## config.mk

```make
export PLATFORM = asap7
export DESIGN_NAME = matmul_loader
export DESIGN_NICKNAME = d
export VERILOG_FILES = /design/src/rtl/matmul_pkg.sv /design/src/rtl/matmul_loader.sv
export SDC_FILE = /design/constraint.sdc
export NUM_CORES = 1
export LEC_CHECK = 0
export BUFFER_PORTS_ARGS = -buffer_cell BUFx4_ASAP7_75t_R
export CAP_MARGIN = 10
export CORE_AREA = 1 1 8.6 8.8
export CORNER = BC
export DETAILED_ROUTE_END_ITERATION = 6
export DIE_AREA = 0 0 9.6 9.8
export SLEW_MARGIN = 20
export SYNTH_ARGS = -nofsm -noshare
export SYNTH_HDL_FRONTEND = slang
export SYNTH_SLANG_ARGS = --single-unit
```

## constraint.sdc

```tcl
# times in ps, capacitances in fF
create_clock -name clk -period 160 [get_ports clk]
set_clock_uncertainty 10 [all_clocks]
set_input_delay 0 -clock clk [delete_from_list [all_inputs] [get_ports clk]]
set_output_delay 0 -clock clk [all_outputs]
set_load 1 [all_outputs]
```

## src/rtl/matmul_pkg.sv

```systemverilog
// matmul_pkg: shared loader/core/drain types and width helpers.
package matmul_pkg;

    typedef enum logic [1:0] {LOAD_A, LOAD_B, HOLD} state_t;

    function automatic int n_slots(int rows, int cols);
        return rows * cols;
    endfunction

    // Accumulator width for a dot product of length c over w_a x w_b products.
    function automatic int w_c(int w_a, int w_b, int c);
        return w_a + w_b + $clog2(c);
    endfunction

    function automatic int idx_width(int n_a, int n_b);
        int m;
        m = (n_a > n_b) ? n_a : n_b;
        return (m > 1) ? $clog2(m) : 1;
    endfunction

endpackage

```

## src/rtl/matmul_loader.sv

```systemverilog
// matmul_loader: packs a valid/ready element stream (A then B, row-major) into
// flattened A/B buses and holds them under ab_valid until ab_ready.
module matmul_loader
    import matmul_pkg::*;
#(
    parameter int R1   = 2,
    parameter int C1   = 2,
    parameter int R2   = 2,
    parameter int C2   = 2,
    parameter int W_A  = 3,
    parameter int W_B  = 3,
    parameter int W_IN = (W_A > W_B) ? W_A : W_B
) (
    input  logic                  clk,
    input  logic                  rstn,
    input  logic [W_IN-1:0]       s_data,
    input  logic                  s_valid,
    input  logic                  s_last,
    output logic                  s_ready,
    output logic [R1*C1*W_A-1:0]  A,
    output logic [R2*C2*W_B-1:0]  B,
    output logic                  ab_valid,
    input  logic                  ab_ready,
    output logic                  err,
    output logic                  err_sticky
);

    localparam int N_A = n_slots(R1, C1);
    localparam int N_B = n_slots(R2, C2);
    localparam int IW  = idx_width(N_A, N_B);

    if (C1 != R2) begin : g_dim_chk
        $fatal(1, "matmul_loader: C1 must equal R2");
    end

    state_t          state, state_n;
    logic [IW-1:0]   idx, idx_n;
    logic [W_A-1:0]  a_mem [N_A];
    logic [W_B-1:0]  b_mem [N_B];
    logic            wa, wb, err_n, beat, a_end, b_end;

    assign s_ready  = (state != HOLD);
    assign ab_valid = (state == HOLD);
    assign beat     = s_valid & s_ready;
    assign a_end    = (idx == IW'(N_A - 1));
    assign b_end    = (idx == IW'(N_B - 1));

    for (genvar k = 0; k < N_A; k++) begin : g_pack_a
        assign A[k*W_A +: W_A] = a_mem[k];
    end
    for (genvar k = 0; k < N_B; k++) begin : g_pack_b
        assign B[k*W_B +: W_B] = b_mem[k];
    end

    always_comb begin
        state_n = state;
        idx_n   = idx;
        wa      = 1'b0;
        wb      = 1'b0;
        err_n   = 1'b0;
        case (state)
            LOAD_A: if (beat) begin
                if (s_last) begin
                    err_n   = 1'b1;
                    idx_n   = '0;
                end else begin
                    wa      = 1'b1;
                    state_n = a_end ? LOAD_B : LOAD_A;
                    idx_n   = a_end ? '0 : idx + IW'(1);
                end
            end
            LOAD_B: if (beat) begin
                // Only the last slot with s_last completes a frame; any other s_last mix is a framing error.
                if (b_end && s_last) begin
                    wb      = 1'b1;
                    state_n = HOLD;
                    idx_n   = '0;
                end else if (b_end || s_last) begin
                    err_n   = 1'b1;
                    state_n = LOAD_A;
                    idx_n   = '0;
                end else begin
                    wb      = 1'b1;
                    idx_n   = idx + IW'(1);
                end
            end
            default: if (ab_ready) begin
                state_n = LOAD_A;
                idx_n   = '0;
            end
        endcase
    end

    always_ff @(posedge clk or negedge rstn) begin
        if (!rstn) begin
            state      <= LOAD_A;
            idx        <= '0;
            err        <= 1'b0;
            err_sticky <= 1'b0;
            for (int i = 0; i < N_A; i++) a_mem[i] <= '0;
            for (int i = 0; i < N_B; i++) b_mem[i] <= '0;
        end else begin
            state      <= state_n;
            idx        <= idx_n;
            err        <= err_n;
            err_sticky <= err_sticky | err_n;
            if (wa) a_mem[idx] <= s_data[W_A-1:0];
            if (wb) b_mem[idx] <= s_data[W_B-1:0];
        end
    end

endmodule

```

## asap7_excerpts/config.mk

```make
# Some lines of asap7/config.mk
# A value set with ?= is a default, which the design's own settings replace.
export DONT_USE_CELLS          = *x1p*_ASAP7* *xp*_ASAP7*
export DONT_USE_CELLS          += SDF* ICG*
export PLACE_DENSITY ?= 0.60
export MIN_ROUTING_LAYER       ?= M2
export MIN_CLK_ROUTING_LAYER   ?= M4
export MAX_ROUTING_LAYER       ?= M7
```

## asap7_excerpts/tech.lef

```lef
# Some lines of asap7/lef/asap7_tech_1x_201209.lef
LAYER M1
  TYPE ROUTING ;
  DIRECTION VERTICAL ;
  PITCH 0.036 ;
  WIDTH 0.018 ;
END M1
LAYER M2
  TYPE ROUTING ;
  DIRECTION HORIZONTAL ;
  WIDTH 0.018 ;
  PITCH 0.045 0.036 ;
END M2
LAYER M3
  TYPE ROUTING ;
  DIRECTION VERTICAL ;
  PITCH 0.036 ;
  WIDTH 0.018 ;
END M3
LAYER M4
  TYPE ROUTING ;
  DIRECTION HORIZONTAL ;
  PITCH 0.048 ;
  WIDTH 0.024 ;
END M4
LAYER M5
  TYPE ROUTING ;
  DIRECTION VERTICAL ;
  PITCH 0.048 ;
  WIDTH 0.024 ;
END M5
LAYER M6
  TYPE ROUTING ;
  DIRECTION HORIZONTAL ;
  PITCH 0.064 ;
  WIDTH 0.032 ;
END M6
LAYER M7
  TYPE ROUTING ;
  DIRECTION VERTICAL ;
  PITCH 0.064 ;
  WIDTH 0.032 ;
  TYPE ROUTING ;
  DIRECTION VERTICAL ;
END M7
# Some lines of asap7/lef/asap7sc7p5t_28_R_1x_220121a.lef
SITE asap7sc7p5t
  CLASS CORE ;
  SIZE 0.054 BY 0.270 ;
END asap7sc7p5t
```

## asap7_excerpts/setRC.tcl

```tcl
# Some lines of asap7/setRC.tcl
# kohm/um and fF/um, for estimates until the routed wires are extracted.
set_layer_rc -layer M2 -resistance 4.62311E-02 -capacitance 1.84542E-01
set_layer_rc -layer M3 -resistance 3.63251E-02 -capacitance 1.53955E-01
set_layer_rc -layer M4 -resistance 2.03083E-02 -capacitance 1.89434E-01
set_layer_rc -layer M5 -resistance 1.93005E-02 -capacitance 1.71593E-01
set_layer_rc -layer M6 -resistance 1.18619E-02 -capacitance 1.76146E-01
set_layer_rc -layer M7 -resistance 1.25311E-02 -capacitance 1.47030E-01
set_wire_rc -signal -resistance 3.23151E-02 -capacitance 1.73323E-01
set_wire_rc -clock -resistance 5.13971E-02 -capacitance 1.44549E-01
```

## asap7_excerpts/cells.lib

```liberty
/* An excerpt, not the whole library; the values are those that the flow read. It holds, for a
   selection of cell families, the type with the most total area after synthesis of run 1. Some
   cells of the worst setup path after synthesis of run 1 are included. Some of that path's arcs
   have their delay table, with only the index points near the path's slews and loads. Where several
   tables fit an arc's edges, the slowest sets its delay; tables that set no delay on this path are
   left out. Further tables are examples, with their first few index points only. All files have the
   units and conditions of the first. Everything else is left out. */
/* asap7/lib/NLDM/asap7sc7p5t_AO_RVT_FF_nldm_211120.lib.gz */
library (asap7sc7p5t_AO_RVT_FF_nldm_211120) {
  delay_model : table_lookup;
  capacitive_load_unit (1,ff);
  leakage_power_unit : "1pW";
  time_unit : "1ps";
  voltage_unit : "1V";
  nom_temperature : 0;
  nom_voltage : 0.77;
  operating_conditions (PVT_0P77V_0C) {
    process : 1;
    temperature : 0;
    voltage : 0.77;
  }
  lu_table_template (delay_template_7x7_x1) {
    variable_1 : input_net_transition;
    variable_2 : total_output_net_capacitance;
  }
  cell (AO21x1_ASAP7_75t_R) {
    area : 0.08748;
    leakage_power () {
      value : 82.0151;
    }
    pin (Y) {
      direction : output;
      function : "(A1 * A2) + (B)";
      max_capacitance : 46.08;
      timing () {
        related_pin : "B";
        timing_sense : positive_unate;
        timing_type : combinational;
        when : "(!A1 * A2)";
        cell_rise (delay_template_7x7_x1) {
          index_1 ("5, 10");
          index_2 ("0.72, 1.44, 2.88");
          values ( \
            "10.343, 12.4777, 16.3956", \
            "11.8318, 13.9384, 17.8686" \
          );
        }
      }
    }
    pin (A1) {
      direction : input;
      capacitance : 0.620008;
    }
    pin (A2) {
      direction : input;
      capacitance : 0.634173;
    }
    pin (B) {
      direction : input;
      capacitance : 0.634463;
    }
  }
}
/* asap7/lib/NLDM/asap7sc7p5t_INVBUF_RVT_FF_nldm_220122.lib.gz */
library (asap7sc7p5t_INVBUF_RVT_FF_nldm_211120) {
  lu_table_template (delay_template_7x7_x1) {
    variable_1 : input_net_transition;
    variable_2 : total_output_net_capacitance;
  }
  cell (BUFx3_ASAP7_75t_R) {
    area : 0.08748;
    pin (Y) {
      direction : output;
      function : "A";
      max_capacitance : 92.16;
      timing () {
        related_pin : "A";
        timing_sense : positive_unate;
        timing_type : combinational;
        cell_rise (delay_template_7x7_x1) {
          index_1 ("10, 20");
          index_2 ("2.88, 5.76, 11.52");
          values ( \
            "14.7776, 17.6644, 22.9715", \
            "17.495, 20.3944, 25.6585" \
          );
        }
      }
    }
    pin (A) {
      direction : input;
      capacitance : 0.693513;
    }
  }
  cell (INVx1_ASAP7_75t_R) {
    area : 0.04374;
    leakage_power () {
      value : 32.6162;
    }
    pin (Y) {
      direction : output;
      function : "!A";
      max_capacitance : 46.08;
      timing () {
        related_pin : "A";
        timing_sense : negative_unate;
        timing_type : combinational;
        cell_rise (delay_template_7x7_x1) {
          index_1 ("40, 80");
          index_2 ("1.44, 2.88");
          values ( \
            "15.3862, 21.4407", \
            "20.7902, 28.861" \
          );
        }
      }
    }
    pin (A) {
      direction : input;
      capacitance : 0.683716;
    }
  }
}
/* asap7/lib/NLDM/asap7sc7p5t_OA_RVT_FF_nldm_211120.lib.gz */
library (asap7sc7p5t_OA_RVT_FF_nldm_211120) {
  cell (OA21x2_ASAP7_75t_R) {
    area : 0.10206;
    leakage_power () {
      value : 118.393;
    }
    pin (Y) {
      direction : output;
      function : "(A1 * B) + (A2 * B)";
      max_capacitance : 92.16;
    }
    pin (A1) {
      direction : input;
      capacitance : 0.618357;
    }
    pin (A2) {
      direction : input;
      capacitance : 0.64849;
    }
    pin (B) {
      direction : input;
      capacitance : 0.636321;
    }
  }
}
/* asap7/lib/NLDM/asap7sc7p5t_SIMPLE_RVT_FF_nldm_211120.lib.gz */
library (asap7sc7p5t_SIMPLE_RVT_FF_nldm_250407) {
  lu_table_template (delay_template_7x7) {
    variable_1 : input_net_transition;
    variable_2 : total_output_net_capacitance;
  }
  cell (AND2x2_ASAP7_75t_R) {
    area : 0.08748;
    pin (Y) {
      direction : output;
      function : "(A * B)";
      max_capacitance : 92.16;
      timing () {
        related_pin : "A";
        timing_sense : positive_unate;
        timing_type : combinational;
        cell_rise (delay_template_7x7) {
          index_1 ("10, 20, 40");
          index_2 ("1.44, 2.88");
          values ( \
            "15.6383, 18.1461", \
            "17.3846, 19.9057", \
            "19.8962, 22.4671" \
          );
        }
      }
    }
    pin (A) {
      direction : input;
      capacitance : 0.565527;
    }
    pin (B) {
      direction : input;
      capacitance : 0.577011;
    }
  }
  cell (NAND2x1_ASAP7_75t_R) {
    area : 0.08748;
    cell_leakage_power : 73.0228;
    leakage_power () {
      value : 73.0228;
    }
    pin (Y) {
      direction : output;
      function : "(!A) + (!B)";
      max_capacitance : 46.08;
    }
    pin (A) {
      direction : input;
      capacitance : 1.07898;
    }
    pin (B) {
      direction : input;
      capacitance : 1.08055;
    }
  }
}
/* asap7/lib/NLDM/asap7sc7p5t_SEQ_RVT_FF_nldm_220123.lib */
library (asap7sc7p5t_SEQ_RVT_FF_nldm_220123) {
  lu_table_template (delay_template_7x7) {
    variable_1 : input_net_transition;
    variable_2 : total_output_net_capacitance;
  }
  power_lut_template (passive_power_template_7x1) {
    variable_1 : input_transition_time;
  }
  cell (DFFASRHQNx1_ASAP7_75t_R) {
    area : 0.37908;
    leakage_power () {
      value : 190.671;
    }
    pin (QN) {
      direction : output;
      function : "IQN";
      max_capacitance : 46.08;
      timing () {
        related_pin : "CLK";
        timing_sense : non_unate;
        timing_type : rising_edge;
        cell_fall (delay_template_7x7) {
          index_1 ("5, 10, 20");
          index_2 ("2.88, 5.76, 11.52, 23.04");
          values ( \
            "46.7566, 56.3899, 71.9257, 99.6584", \
            "48.2945, 57.9249, 73.4601, 101.169", \
            "51.0991, 60.73, 76.2625, 103.966" \
          );
        }
      }
    }
    pin (CLK) {
      direction : input;
      capacitance : 0.503152;
      internal_power () {
        when : "(!D * !RESETN * !SETN * !QN)";
        rise_power (passive_power_template_7x1) {
          index_1 ("5, 10, 20");
          values ( \
            "0.3345, 0.32966, 0.324972" \
          );
        }
      }
    }
    pin (D) {
      direction : input;
      capacitance : 0.623429;
    }
    pin (RESETN) {
      direction : input;
      capacitance : 0.802909;
    }
    pin (SETN) {
      direction : input;
      capacitance : 1.16446;
    }
    ff (IQN,IQNN) {
      clear : "!SETN";
      clocked_on : "CLK";
      next_state : "!D";
      preset : "!RESETN";
    }
  }
}
```

* Use of the excerpt's cells after synthesis of run 1
Instances and area:
- DFFASRHQNx1 | count 30, area 11.372 µm²
- AO21x1 | count 18, area 1.575 µm²
- INVx1 | count 33, area 1.443 µm²
- NAND2x1 | count 14, area 1.225 µm²
- OA21x2 | count 11, area 1.123 µm²
- AND2x2 | count 5, area 0.437 µm²
- BUFx3 | count 2, area 0.175 µm²
- types not in the excerpt (18) | count 45, area 5.045 µm²
- all cells | count 158, area 22.395 µm²

* Slew, load and delay along the worst setup path after synthesis of run 1
OpenSTA, ideal clock, no wires.
Launch: kind register -> register, launch clock arrival 0.0 ps
Arcs:
- DFFASRHQNx1 | pins CLK->QN, transitions rise->fall, input transition 0.0 ps, fanout 7, load 5.84 fF, arc delay 55.1 ps, arrival at the output 55.1 ps
- INVx1 | pins A->Y, transitions fall->rise, input transition 40.8 ps, fanout 4, load 2.72 fF, arc delay 20.9 ps, arrival at the output 76.0 ps
- AND2x2 | pins A->Y, transitions rise->rise, input transition 25.9 ps, fanout 3, load 1.98 fF, arc delay 19.1 ps, arrival at the output 95.1 ps
- BUFx3 | pins A->Y, transitions rise->rise, input transition 10.3 ps, fanout 10, load 7.66 fF, arc delay 19.5 ps, arrival at the output 114.6 ps
- AND3x1 | pins B->Y, transitions rise->rise, input transition 18.4 ps, fanout 1, load 0.63 fF, arc delay 18.9 ps, arrival at the output 133.5 ps
- AO21x1 | pins B->Y, transitions rise->rise, input transition 8.8 ps, fanout 1, load 0.62 fF, arc delay 11.2 ps, arrival at the output 144.7 ps
At the end point: data arrival time 144.7 ps, data required time 135.3 ps, setup slack -9.4 ps

==> run metrics, run 1 <==
proportion of layout cells with a drive suffix above 1=44.4%; largest family of logic cells by synthesized area=simple AND/OR/NAND/NOR gates; DP Cell Count=281; Main synth FF type=DFFASRHQNx1; Die Ht=9.80 um; drt drc=0; Die Span X=9.60 um; register area share after synthesis=50.8%; power density over the cells=41,100 nW/um2; P_sw=0.420 mW; Final period util=105%; Final Max Tran Viols=0; Multi-input gate area=8.65 um2; Final ANT Viol Nets=0; VDD IR max=5.54 mV; Initial Utilization=39.2%; Post-Syn Area=22.4 um2; post-synthesis compound-gate area fraction=14.6%; Comb pwr share=50.5%; Final Hold Fails=0; DP HPWL=304 um; share of the synthesized area in the top cell type=50.8%; first-pass GRT wire length=709 um; Hold Crit Class=primary input to flop; Worst-Margin Slew=94.5 ps; Max FO, Critical Path=6; WP data arrival=180 ps; Final setup viols=21; vias per cell=5.29; failing checks=negative setup slack; number of global-route vias before repair=1,553; register cell area after layout=11.4 um2; io pins=36; number of synthesized register bits=30; # nets final=265; f_max=5970 MHz; critical path type=flop to flop; fill count=329; Post-Route WL=423 um; Area Growth Syn to Fin=42.3%; global placement routability congestion=0.496; root buffer cell=BUFx2; P_leak=17.7 nW; DRT Pass-1 Iters=2; routed via count=1,656; outcome=finished with violations; CP Capture Type=flop; final hold slack=2.29 ps; GRT Overall Usage=5.98%; synth top area cells=DFFASRHQNx1 51%, AO21x1 7.0%, INVx1 6.4%, NAND2x1 5.5%, OA21x2 5.0%; # rows=28; largest net degree at the start of global routing=31; Tmin final=167 ps; CTS max path bufs=2; H-Tree Depth=2; Syn Area/Cell=0.142 um2; adder-cell share of the synthesized area=0%; post-DR wirelength/cell=1.35 um; total power=1.31 mW; worst-skew pair later-pin latency=36 ps; grt ovf=0; share of total power in sequential cells=38.3%; simple-gate share of the synthesized area=22.1%; TritonCTS clock tree=done; clock power share=11.3%; Synth area leader=DFFASRHQNx1; Sw Ratio=32.1%; Final WS setup=-7.49 ps; post-synthesis xor/xnor area fraction=0.716%; Yosys Warn Count=1; Crit path required time=173 ps; clock sink total=30; clock-pin slew on the worst setup and hold paths=19 ps; Final Core Density=55.7%; final antenna diode count=0; port buffer count=35; setup tns final=-77.6 ps; CORE AREA=57.2 um2; Netlist cell types=25; Post-synth ARST share=100%; Slew HR=70.5%; MaxCap Viol Count=0; RSZ-0062 raised after global routing=true; Startpoint Class=flop; first-iteration detailed-routing DRC count=19; final non-filler cell total=313; Gate Count Post-Synth=158; Int Pwr=0.890 mW; total die area=94.1 um2; CTS buffer count=5
[worst paths after layout]
kind                       startpoint  endpoint  slack, ps  depth (start not counted)
hold / removal                 s_last    idx[1]          2                          5
hold reg to reg                  B[6]      B[6]         38                          2
setup / recovery             state[1]      B[2]         -7                          5
max in group asynchronous        rstn      A[8]        114                          4
min in group asynchronous        rstn      B[3]          7                          4
setup reg to reg             state[1]      B[2]         -7                          5
[cells in the final DEF, fill, tap and decap left out, types with 4 or more instances in the layout]
| master | n |
|---|---|
| BUFx4 | 33 |
| DFFASRHQNx1 | 30 |
| TIEHIx1 | 30 |
| INVx1 | 30 |
| BUFx2 | 24 |
| AO21x1 | 18 |
| BUFx3 | 16 |
| NAND2x1 | 13 |
| OA21x2 | 11 |
| AND3x1 | 9 |
| OR3x1 | 5 |
| NOR2x1 | 5 |
| BUFx6f | 4 |
[flip-flops by register name (all words and copies together), names as in the netlist]
register,flops
A,12
B,12
idx,2
state,2
err,1
err_sticky,1
[kinds of logic (layout without fill, tap and decap cells)]
group | count (synthesis) | in the layout
xor gates and xnor gates | 1 | 1
AOI/OAI and AO/OA | 34 | 34
DFF | 30 | 30
buffers and inverters | 43 | 113
and+or+nand+nor | 49 | 49
other | 1 | 30
[layout make-up]
class	instances	share of cell area (%)
inverters	35	5.26
well taps	56	5.13
tie cells	30	4.12
flip-flops and latches	30	35.7
repair buffers	71	21.1
multi-input cells	84	27.1
clock buffers	7	1.60
[metrics by stage]
stage / worst slack [ps] / instance area [um2]
final: -7.49 / 31.9
after global routing: -10.8 / 31.9
after CTS: -5.96 / 31.3
after detailed placement: -8.53 / 28.9
after global placement: -7.49 / 28.9
after floorplan: -3.51 / 23.8
[repair_timing]
action / 4_1_cts / 5_1_grt
setup buffers: 5 / 3
resized for setup: 14 / 8
endpoints found under the hold margin: 59 / 0
endpoints found under the setup margin: 29 / 30
hold buffers: 17 / 0
pin swaps: 8 / 1
[critical path: stages (launching register included)]
cell and delay (ps):
DFFASRHQNx1 45, BUFx3 17, NAND2x2 6, OR5x2 47, NAND2x1 12, OA21x2 16
[synth_stat cells, types with 3 or more instances]
master / number
AO21x1: 18
OR5x1: 3
NAND2x1: 14
INVx1: 33
AND2x2: 5
NOR2x1: 5
AND3x1: 9
OR3x1: 5
BUFx6f: 5
OA21x2: 11
AND4x1: 3
DFFASRHQNx1: 30
[power groups by stage]
| stage | Combinational [mW] | Sequential [mW] | Clock, mW |
|---|---|---|---|
| after floorplan | 0.380 | 0.506 | 0 |
| after global placement | 0.621 | 0.513 | 0 |
| after detailed placement | 0.623 | 0.512 | 0 |
| after CTS | 0.656 | 0.502 | 0.149 |
| after global routing | 0.694 | 0.509 | 0.160 |
| final | 0.661 | 0.501 | 0.148 |
[layer usage]
| metal | wire length (um) | global-route usage [%] | vias up |
|---|---|---|---|
| M1 | - | - | 669 |
| M3 | 208 | 11.5 | 83 |
| M6 | 0 | 0 | 0 |
| M2 | 161 | 12.8 | 876 |
| M7 | 0 | 0 | - |
| M5 | 20 | 2.54 | 0 |
| M4 | 33 | 2.60 | 28 |
Power figures use the tool's default switching activity.
==> run 2: changes to the inputs <==
- ABC_AREA: unset -> 1
- CORE_AREA: 1 1 8.6 8.8 -> 1 1 8.8 9
- DIE_AREA: 0 0 9.6 9.8 -> 0 0 9.8 10
==> run 2 against run 1 <==
Net effect: the flow still finishes with violations (negative setup slack); total power is 17% lower; clock power up 48%; sequential power shrank 24%; sequential share of layout area decreased by 2.8 points; setup slack worse by 3.8 ps; cell count is 8.6% higher; via count is 4.8% higher; core utilization increased by 1.5 points; die area increased by 4.2%; non-clock buffer count up 8; register-to-register slack got worse by 4 ps; critical path depth increased by 1; highest routed layer unchanged.
==> run metrics, run 2 <==
clock sink total=30 (unchanged); setup tns final=-149 ps (was -77.6 ps); Sw Ratio=33.6% (was 32.1%); VDD IR max=6.65 mV (was 5.54 mV); Post-synth top cells=38 x INVx1, 30 x DFFASRHQNx1, 27 x NOR2x1 (was 33 x INVx1, 30 x DFFASRHQNx1, 18 x AO21x1); Max FO, Critical Path=4 (was 6); proportion of layout cells with a drive suffix above 1=37.6% (was 44.4%); Final Max Tran Viols=0 (unchanged); vias per cell=5.11 (was 5.29); number of global-route vias before repair=1,737 (was 1,553); RSZ-0062 raised after global routing=true (unchanged); Area Growth Syn to Fin=48.0% (was 42.3%); most common cell after layout, fill and taps aside=INVx1 (was BUFx4); f_max=5840 MHz (was 5970 MHz); Crit path required time=174 ps (was 173 ps); final antenna diode count=0 (unchanged); number of synthesized register bits=30 (unchanged); first-iteration detailed-routing DRC count=1 (was 19); WP data arrival=185 ps (was 180 ps); grt ovf=0 (unchanged); P_leak=18.2 nW (was 17.7 nW); P_sw=0.367 mW (was 0.420 mW); Syn Area/Cell=0.138 um2 (was 0.142 um2); worst-skew pair later-pin latency=36 ps (about the same); Final ANT Viol Nets=0 (unchanged); Netlist cell types=17 (was 25); DRT Pass-1 Iters=2 (unchanged); Gate Count Post-Synth=169 (was 158); CORE AREA=60.5 um2 (was 57.2 um2); Final Hold Fails=0 (unchanged); largest net degree at the start of global routing=31 (unchanged); Die Ht=10 um (was 9.80 um); Final setup viols=18 (was 21); TritonCTS clock tree=done (unchanged); Post-Syn Area=23.4 um2 (was 22.4 um2); share of total power in sequential cells=34.9% (was 38.3%); Startpoint Class=flop (unchanged); Yosys Warn Count=1 (unchanged); total die area=98.0 um2 (was 94.1 um2); final non-filler cell total=340 (was 313); pre-CTS WS=-8.31 ps (was -8.53 ps); drt drc=0 (unchanged); count leader, synth=INVx1 (unchanged); outcome=finished with violations (unchanged); Final period util=107% (was 105%); Routed M3 length=233 um (was 208 um); Post-synth ARST share=100% (unchanged); global placement routability congestion=0.507 (was 0.496); share of the synthesized area in the top cell type=48.7% (was 50.8%); Final WS setup=-11.2 ps (was -7.49 ps); final instance area=34.6 um2 (was 31.9 um2); fill count=331 (was 329); DP Cell Count=309 (was 281); DP HPWL=346 um (was 304 um); WL M4=31 um (was 33 um); wire length on M2=169 um (was 161 um); # rows=29 (was 28); failing checks=negative setup slack (unchanged); final hold slack=2.12 ps (was 2.29 ps); Post-DP Area=31.6 um2 (was 28.9 um2); first-pass GRT wire length=787 um (was 709 um); MaxCap Viol Count=0 (unchanged); power density over the cells=31,500 nW/um2 (was 41,100 nW/um2); root buffer cell=BUFx2 (unchanged); synth top area cells=DFFASRHQNx1 49%, NOR2x1 10%, OAI21x1 8.5%, NAND2x1 7.5%, INVx1 7.1% (was DFFASRHQNx1 51%, AO21x1 7.0%, INVx1 6.4%, NAND2x1 5.5%, OA21x2 5.0%); clock-pin slew on the worst setup and hold paths=20 ps (was 19 ps); Synth area leader=DFFASRHQNx1 (unchanged); post-DR wirelength/cell=1.35 um (about the same); # nets final=289 (was 265); Comb pwr share=45.1% (was 50.5%); critical path type=flop to flop (unchanged); Post-Route WL=458 um (was 423 um); Int Pwr=0.724 mW (was 0.890 mW); most frequent cells in the layout=36 x INVx1, 33 x BUFx4, 30 x DFFASRHQNx1, 30 x TIEHIx1, 25 x NOR2x1 (was 33 x BUFx4, 30 x DFFASRHQNx1, 30 x TIEHIx1, 30 x INVx1, 24 x BUFx2); H-Tree Depth=2 (unchanged); Tmin final=171 ps (was 167 ps); Worst-Margin Slew=103 ps (was 94.5 ps); Initial Utilization=38.7% (was 39.2%); port buffer count=35 (unchanged); register area share after synthesis=48.7% (was 50.8%); CTS max path bufs=2 (unchanged); clock power share=20.1% (was 11.3%); CTS buffer count=5 (unchanged); GRT Overall Usage=6.34% (was 5.98%); Hold Crit Class=primary input to flop (unchanged); io pins=36 (unchanged); routed via count=1,736 (was 1,656); Main synth FF type=DFFASRHQNx1 (unchanged); Slew HR=67.7% (was 70.5%); CP Capture Type=flop (unchanged); Die Span X=9.80 um (was 9.60 um)
[run 2: metrics by stage]
stage | util [%] | total power, mW
finish | 57.2 | 1.09
global route | 57.2 | 1.13
CTS | 56.5 | 1.10
detailed placement | 52.3 | 0.869
global placement | 52.3 | 0.866
floorplan | - | 0.659
[run 2: cell families after synthesis]
kind of cell    Yosys count  synth area share (%)
other cells               1                 0.187
compound gates           36                  17.0
simple gates             59                  24.6
flops                    30                  48.7
buf+inv                  43                  9.54
[run 2: worst paths after layout]
| check | start | end | slack [ps] | cells past startpoint |
|---|---|---|---|---|
| worst min-delay path | s_last | err_sticky | 2 | 5 |
| min in group asynchronous | rstn | A[8] | 3 | 4 |
| worst min register to register | err_sticky | err_sticky | 27 | 1 |
| worst max register to register | idx[1] | B[6] | -11 | 6 |
| worst max-delay path | idx[1] | B[6] | -11 | 6 |
| max in group asynchronous | rstn | err | 111 | 4 |
[run 2: power groups by stage]
stage               Clock [mW]  Sequential (mW)  Combinational (mW)
global route             0.228            0.385               0.521
CTS                      0.223            0.381               0.495
finish                   0.219            0.381               0.492
detailed placement           0            0.389               0.479
floorplan                    0            0.388               0.271
global placement             0            0.388               0.477
[run 2: area by class of cell]
type / count / area [um2] / area share, %
flip-flops and latches: 30 / 11.4 / 32.9
multi-input cells: 95 / 10.1 / 29.3
repair buffers: 79 / 7.39 / 21.4
inverters: 40 / 1.84 / 5.31
well taps: 58 / 1.69 / 4.89
tie cells: 30 / 1.31 / 3.79
clock buffers: 8 / 0.846 / 2.44
[run 2: per-layer routing]
metal | GRT usage, % | vias up | part of all wire, %
M7 | 0 | - | 0
M6 | 0 | 0 | 0
M5 | 2.71 | 0 | 5.2
M4 | 2.38 | 29 | 6.8
M3 | 13.0 | 72 | 51
M2 | 12.9 | 936 | 37
M1 | - | 699 | -
[run 2: worst max-delay path, cell delays in order, from the launching register on]
cell	delay (ps)
DFFASRHQNx1	52
BUFx3	22
OAI21x1	11
AOI21x1	18
NAND3x1	23
NOR2x1	13
NOR2x1	9
[run 2: repair_timing]
item / in CTS / in global routing
pin swaps: 8 / 6
gates cloned: 0 / 0
endpoints found under the setup margin: 25 / 30
setup buffers: 4 / 2
gates resized for setup: 4 / 7
hold buffers: 18 / 0
hold endpoints to repair: 57 / 0
